$ cat config.mk
export PLATFORM = ihp-sg13g2
export DESIGN_NAME = divisor_secuencial
export DESIGN_NICKNAME = d
export VERILOG_FILES = /design/src/rtl/alu_pkg.sv /design/src/rtl/divisor_secuencial.sv
export SDC_FILE = /design/constraint.sdc
export NUM_CORES = 1
export LEC_CHECK = 0
export BUFFER_PORTS_ARGS = -buffer_cell sg13g2_buf_2
export CORE_MARGIN = 25
export CORE_UTILIZATION = 40
export DETAILED_ROUTE_END_ITERATION = 8
export PLACE_DENSITY = 0.66
export SYNTH_ARGS = -nofsm -noshare
export SYNTH_HDL_FRONTEND = slang
export SYNTH_SLANG_ARGS = --single-unit
$ cat constraint.sdc
create_clock -name clk -period 1.38 [get_ports clk]
set_input_delay 0.276 -clock clk [delete_from_list [all_inputs] [get_ports clk]]
set_output_delay 0.276 -clock clk [all_outputs]
set_load 0.05 [all_outputs]
$ cat src/rtl/alu_pkg.sv
// Shared ALU opcodes and the divider's state encoding.
package alu_pkg;

  localparam logic [1:0] ALU_SUMA  = 2'b00;
  localparam logic [1:0] ALU_RESTA = 2'b01;
  localparam logic [1:0] ALU_AND   = 2'b10;
  localparam logic [1:0] ALU_OR    = 2'b11;

  typedef enum logic [1:0] {
    IDLE = 2'd0,
    CALC = 2'd1,
    DONE = 2'd2
  } estado_div_t;

endpackage

$ cat src/rtl/divisor_secuencial.sv
// Unsigned restoring divider, one quotient bit per clock, borrowing the shared ALU
// for its trial subtraction.
module divisor_secuencial
  import alu_pkg::*;
#(
  parameter int n  = 32,
  parameter int CW = $clog2(n + 1)
) (
  input  logic         clk,
  input  logic         rst_n,
  input  logic         inicio,
  input  logic [n-1:0] dividendo,
  input  logic [n-1:0] divisor,
  output logic         listo,
  output logic         valido,
  input  logic         aceptado,
  output logic [n-1:0] cociente,
  output logic [n-1:0] residuo,
  output logic         div_cero,
  output logic [n-1:0] alu_entrada1,
  output logic [n-1:0] alu_entrada2,
  output logic [1:0]   alu_control,
  input  logic [n-1:0] alu_resultado,
  input  logic         alu_carry
);

  estado_div_t   state_q, state_d;
  logic [n-1:0]  r_q, r_d;
  logic [n-1:0]  q_q, q_d;
  logic [n-1:0]  d_q, d_d;
  logic [CW-1:0] cnt_q, cnt_d;
  logic [n-1:0]  coc_q, coc_d;
  logic [n-1:0]  res_q, res_d;
  logic          dz_q, dz_d;

  logic          msb;
  logic [n-1:0]  rs;
  logic          accept;

  // msb is the bit falling off R; when set the true shifted remainder exceeds
  // 2^n > D, so the subtraction must be taken and its mod-2^n result is exact.
  assign {msb, rs} = {r_q, q_q[n-1]};
  assign accept    = alu_carry | msb;

  assign alu_entrada1 = rs;
  assign alu_entrada2 = d_q;
  assign alu_control  = ALU_RESTA;

  assign listo    = (state_q == IDLE);
  assign valido   = (state_q == DONE);
  assign cociente = coc_q;
  assign residuo  = res_q;
  assign div_cero = dz_q;

  always_comb begin
    state_d = state_q;
    r_d     = r_q;
    q_d     = q_q;
    d_d     = d_q;
    cnt_d   = cnt_q;
    coc_d   = coc_q;
    res_d   = res_q;
    dz_d    = dz_q;
    case (state_q)
      IDLE: begin
        if (inicio) begin
          if (divisor != '0) begin
            d_d     = divisor;
            q_d     = dividendo;
            r_d     = '0;
            cnt_d   = CW'(n);
            state_d = CALC;
          end else begin
            coc_d   = '1;
            res_d   = dividendo;
            dz_d    = 1'b1;
            state_d = DONE;
          end
        end
      end
      CALC: begin
        r_d   = accept ? alu_resultado : rs;
        q_d   = {q_q[n-2:0], accept};
        cnt_d = cnt_q - CW'(1);
        if (cnt_q == CW'(1)) begin
          coc_d   = q_d;
          res_d   = r_d;
          dz_d    = 1'b0;
          state_d = DONE;
        end
      end
      DONE: begin
        if (aceptado) state_d = IDLE;
      end
      default: state_d = IDLE;
    endcase
  end

  always_ff @(posedge clk) begin
    if (!rst_n) begin
      state_q <= IDLE;
      r_q     <= '0;
      q_q     <= '0;
      d_q     <= '0;
      cnt_q   <= '0;
      coc_q   <= '0;
      res_q   <= '0;
      dz_q    <= 1'b0;
    end else begin
      state_q <= state_d;
      r_q     <= r_d;
      q_q     <= q_d;
      d_q     <= d_d;
      cnt_q   <= cnt_d;
      coc_q   <= coc_d;
      res_q   <= res_d;
      dz_q    <= dz_d;
    end
  end

endmodule
## Word level (Yosys, flattened, before mapping)

Cells that the tools add are included.
W data, S select, Z words.

| storage, ports and cells | value |
|---|---|
| register bits | 169 |
| input bits | 101 |
| logic and storage cells | 52 |

| operators by class | value |
|---|---|
| multiplexer cells | 27 |
| reductions and logical operators | 7 |
| bitwise operators | 1 |
| $add $sub $neg | 1 |
| equal/unequal tests | 8 |

Operators by type and width:

| kind | count |
|---|---|
| $mux W32 | 11 |
| $pmux W32 S2 | 4 |
| $reduce_bool A32 Y1 | 1 |
| $mux W6 | 2 |
| $pmux W6 S2 | 1 |
| $reduce_and A3 Y1 | 3 |
| $mux W2 | 4 |
| $eq A6 B1 Y1 const B | 1 |
| $ne A2 B2 Y1 const B | 3 |
| $pmux W2 S3 | 1 |
| $sub A6 B1 Y6 const B | 1 |
| $ne A2 B1 Y1 const B | 2 |
| $reduce_and A4 Y1 | 1 |
| $mux W1 | 3 |
| $eq A2 B1 Y1 const B | 1 |
| $eq A2 B2 Y1 const B | 1 |
| $logic_not A2 Y1 | 1 |
| $pmux W1 S2 | 1 |
| $reduce_bool A2 Y1 | 1 |
| $or A1 B1 Y1 | 1 |

## Longest topological paths before layout

| depth | value |
|---|---|
| word-level depth | 4 |
| mapped depth | 9 |
| mapped depth without buffers | 5 |

## Worst setup path before layout

No wires, ideal clock.

| path | value |
|---|---|
| kind | input -> register |
| from | in divisor[2] |
| to | reg res_q[15] (netlist: residuo[15]) |
| setup time | 0.127 ns |
| stages | 9 |
| data required time | 1.253 ns |
| arrival time | 1.248 ns |
| setup slack | 0.005 ns |
| cell sequence | nor4_1 -> and4_1 -> nand4_1 -> buf_4 -> and2_1 -> buf_4 -> buf_16 -> buf_8 -> o21ai_1 |

| between the ends | value |
|---|---|
| word-level cells in the longest chain between the ends | 3 |

RTL lines:

| what | RTL line | text |
|---|---|---|
| start: declaration | divisor_secuencial.sv:13 | `input logic [n-1:0] divisor,` |
| $reduce_bool A32 Y1 | divisor_secuencial.sv:67 | `if (divisor != '0) begin` |
| $ne A2 B2 Y1 (no source line) | -- |  |
| $reduce_and A4 Y1 (no source line) | -- |  |
| end signal: assignment | divisor_secuencial.sv:116 | `res_q <= res_d;` |
| end: declaration | divisor_secuencial.sv:33 | `logic [n-1:0] res_q, res_d;` |

Every way passes these cells.
A chain may end at the register's enable or synchronous reset.

## Worst setup path after layout

| path | value |
|---|---|
| from | in divisor[18] |
| to | reg coc_q[13] (netlist: cociente[13]) |

| between the ends | value |
|---|---|
| word-level cells in the longest chain between the ends | 3 |

RTL lines:

| what | RTL line | text |
|---|---|---|
| $reduce_bool A32 Y1 | divisor_secuencial.sv:67 |  |
| $ne A2 B2 Y1 (no source line) | -- |  |
| $reduce_and A4 Y1 (no source line) | -- |  |
| end signal: assignment | divisor_secuencial.sv:115 | `coc_q <= coc_d;` |
| end: declaration | divisor_secuencial.sv:32 | `logic [n-1:0] coc_q, coc_d;` |

Every way passes these cells.

==> impl_metrics.tcl <==
set metrics [dict create \
    status "finished, violations left" \
    violations "max-fanout violations" \
    num_antenna_cells 0 \
    combPwrFrac_pct 10.1 \
    ys.flop_type "dfrbpq_1" \
    yosysWarnings 1 \
    synth_comb_area_leader "simple AND/OR/NAND/NOR gates" \
    grt_max_degree 17 \
    overflow 0 \
    core_um2 37700 \
    fillers 2147 \
    synth-seq-cells 169 \
    taps 0 \
    die-area_um2 60600 \
    relSlewSlack_pct 91.9 \
    internal_power_w 0.0109 \
    antenna_found_initial 0 \
    finalWeightedCongestion 0.554 \
    setup_violations 0 \
    grt.busiest_layer "Metal2" \
    worstPathMaxFanout 8 \
    port_buffers 231 \
    clock_path_buffers 3 \
    final_nets 1559 \
    wl_mm 41.0 \
    die_width_um 246 \
    crit_required_ns 1.62 \
    vdd_drop_max_v 0.0102 \
    wire_per_inst_um 28.0 \
    startpoint_type "input port" \
    globalRoutemetal3Util_pct 14.2 \
    fmax_mhz 784 \
    numCtsBuffers 49 \
    power_frac_seq_pct 52.0 \
    p_per_area_nw_per_um2 645 \
    post-route-period-util_pct 92.4 \
    synthMuxAreaShare_pct 3.77 \
    grt_pass1_wl_mm 60.0 \
    rsz0062_at_grt "no" \
    post-route-drc-count 0 \
    dp_hpwl_mm 33.8 \
    num_io_pins 234 \
    drt_iter0_drc 482 \
    worst_slew_pin_slew_ns 0.203 \
    drt_first_pass_iters 4 \
    use_metal4_pct 0.367 \
    end_kind "flip-flop" \
    yosys.area_share.xor_xnor_pct 0.189 \
    finalHoldWorstSlack_ns 0.0866 \
    synth_simple_gate_area_share_pct 17.0 \
    leakage_nw 1170 \
    finalInstanceArea_um2 20900 \
    hp-class "in2reg" \
    h-tree-depth 5 \
    maxCapViolCount 0 \
    cts_post_setup_buffers_inserted 0 \
    die_h_um 246 \
    yosysSeqAreaShare_pct 53.8 \
    syn_area_um2 15400 \
    cp.arrival_ns 1.51 \
    tritoncts_num_sinks 169 \
    hold_viol 0 \
    cts-root-buf "buf_8" \
    placed_area_um2 19400 \
    cts_hold_buf 0 \
    fanout_violations 1 \
    antenna_left 0 \
    clkPwrFrac_pct 37.9 \
    drive_above_1_share_pct 23.5 \
    metal2_usage_pct 21.0 \
    grt_pass1_vias 8331 \
    r2r_cells 7 \
    syn_area_per_cell_um2 16.1 \
    synthDistinctLibCells 28 \
    post_cts_resized 0 \
    clk_latency_ns 0.37 \
    holdPathStages 3 \
    sw_frac_of_total_pct 19.2 \
    grt_use_total_pct 8.73 \
    rows 51 \
    netSwitchingPower_w 0.00259 \
    synth-compound-area-share_pct 16.3 \
    clkTransAtPathRegs_ns 0.03 \
    netlist_instances 955 \
    path_class "in2reg" \
    cts_tree "done" \
    viasPerCell 5.45 \
    start_util_pct 40.9 \
    fin_skew_ns 0.00893 \
    drv_slew 0 \
    fin_crit_ns 1.28 \
    via_count 7986 \
    area_growth_pct 36.0 \
]
-- power groups by stage --
stage	sequential, W	combinational (W)	clock (W)
floorplan	0.00720	0.000690	0
global placement	0.00707	0.00134	0
detailed placement	0.00708	0.00136	0
CTS	0.00702	0.00136	0.00516
global route	0.00703	0.00149	0.00539
finish	0.00702	0.00137	0.00511
-- path summary, 6_finish.rpt --
check,startpoint,end,slack (ns)
max reg2reg,cnt_q[1]$_SDFFE_PN0P_,cociente[11]$_SDFFE_PN0P_,0.15
min,divisor[19],alu_entrada2[19]$_SDFFE_PN0P_,0.09
min reg2reg,cociente[2]$_SDFFE_PN0P_,cociente[2]$_SDFFE_PN0P_,0.28
max,divisor[18],cociente[13]$_SDFFE_PN0P_,0.10
-- registers in the layout, indices dropped and copies added, names as in the netlist --
signal / count
alu_entrada2: 32
cociente: 32
q_q: 32
residuo: 32
div_cero: 1
r_q: 32
cnt_q: 6
state_q: 2
-- through the flow --
| step | instances | worst slack (ns) | utilization (%) | power (W) | setup TNS, ns |
|---|---|---|---|---|---|
| 2_1_floorplan | 1124 | 0.00474 | - | 0.00789 | 0 |
| 3_3_place_gp | 1407 | -0.217 | 51.4 | 0.00841 | -26.77 |
| 3_5_place_dp | 1407 | -0.262 | 51.4 | 0.00843 | -30.99 |
| 4_1_cts | 1465 | 0.101 | 55.6 | 0.0135 | 0 |
| 5_1_grt | 1465 | 0.0236 | 55.6 | 0.0139 | 0 |
| 6_report | 1465 | 0.105 | 55.6 | 0.0135 | 0 |
-- cells by family after synthesis --
group                     Yosys count
and+or+nand+nor                   306
AOI/OAI and AO/OA                 263
buffers and inverters             181
DFF                               169
muxes                              32
xor gates and xnor gates            2
other                               2
-- area by class of cell --
type	count	area (µm²)	area share, %
tie cells	171	1240	5.93
inverters	64	348	1.66
clock inverters	9	49.0	0.234
flip-flops and latches	169	8280	39.6
clock buffers	49	1500	7.19
multi-input cells	603	5730	27.4
repair buffers	400	3780	18.0
-- synthesized netlist by cell type, types with 2 or more instances --
cell type  number  area share, %
dfrbpq_1      169             54
nand2_1       136            6.4
o21ai_1       129            7.6
buf_1          94            4.4
a21oi_1        71            4.2
and2_1         67            4.0
inv_1          64            2.3
a22oi_1        61            4.3
nand2b_1       36            2.1
nand4_1        34            2.4
mux2_1         32            3.8
buf_2          14           0.83
nor4_1          8           0.57
nor2_1          6           0.28
nor3_1          6           0.35
buf_8           5           0.77
or2_1           4           0.24
buf_4           3           0.28
nand3b_1        3           0.25
and4_1          2           0.19
nand3_1         2           0.12
nor2b_1         2           0.12
xor2_1          2           0.19
-- layer usage --
| layer | routed length, µm | vias to the layer above |
|---|---|---|
| Metal5 | 22 | - |
| Metal4 | 1350 | 4 |
| Metal3 | 18300 | 172 |
| Metal2 | 21300 | 3635 |
| Metal1 | - | 4175 |
-- layout by cell type (no fill, tap or decap), types with 45 or more instances in the layout --
cell	netlist	final
buf_1	94	105
dfrbpq_1	169	169
nand2_1	136	136
a21oi_1	71	71
buf_2	14	253
tiehi	1	170
inv_1	64	73
a22oi_1	61	61
buf_8	5	45
and2_1	67	67
o21ai_1	129	129
-- worst max-delay path, cell delays in order --
cell and delay, ns:
buf_2 0.06, nor4_1 0.21, and4_1 0.28, nand4_1 0.15, buf_4 0.11, and2_1 0.09
buf_4 0.11, buf_4 0.11, a21oi_1 0.11
Power figures use the tool's default switching activity.
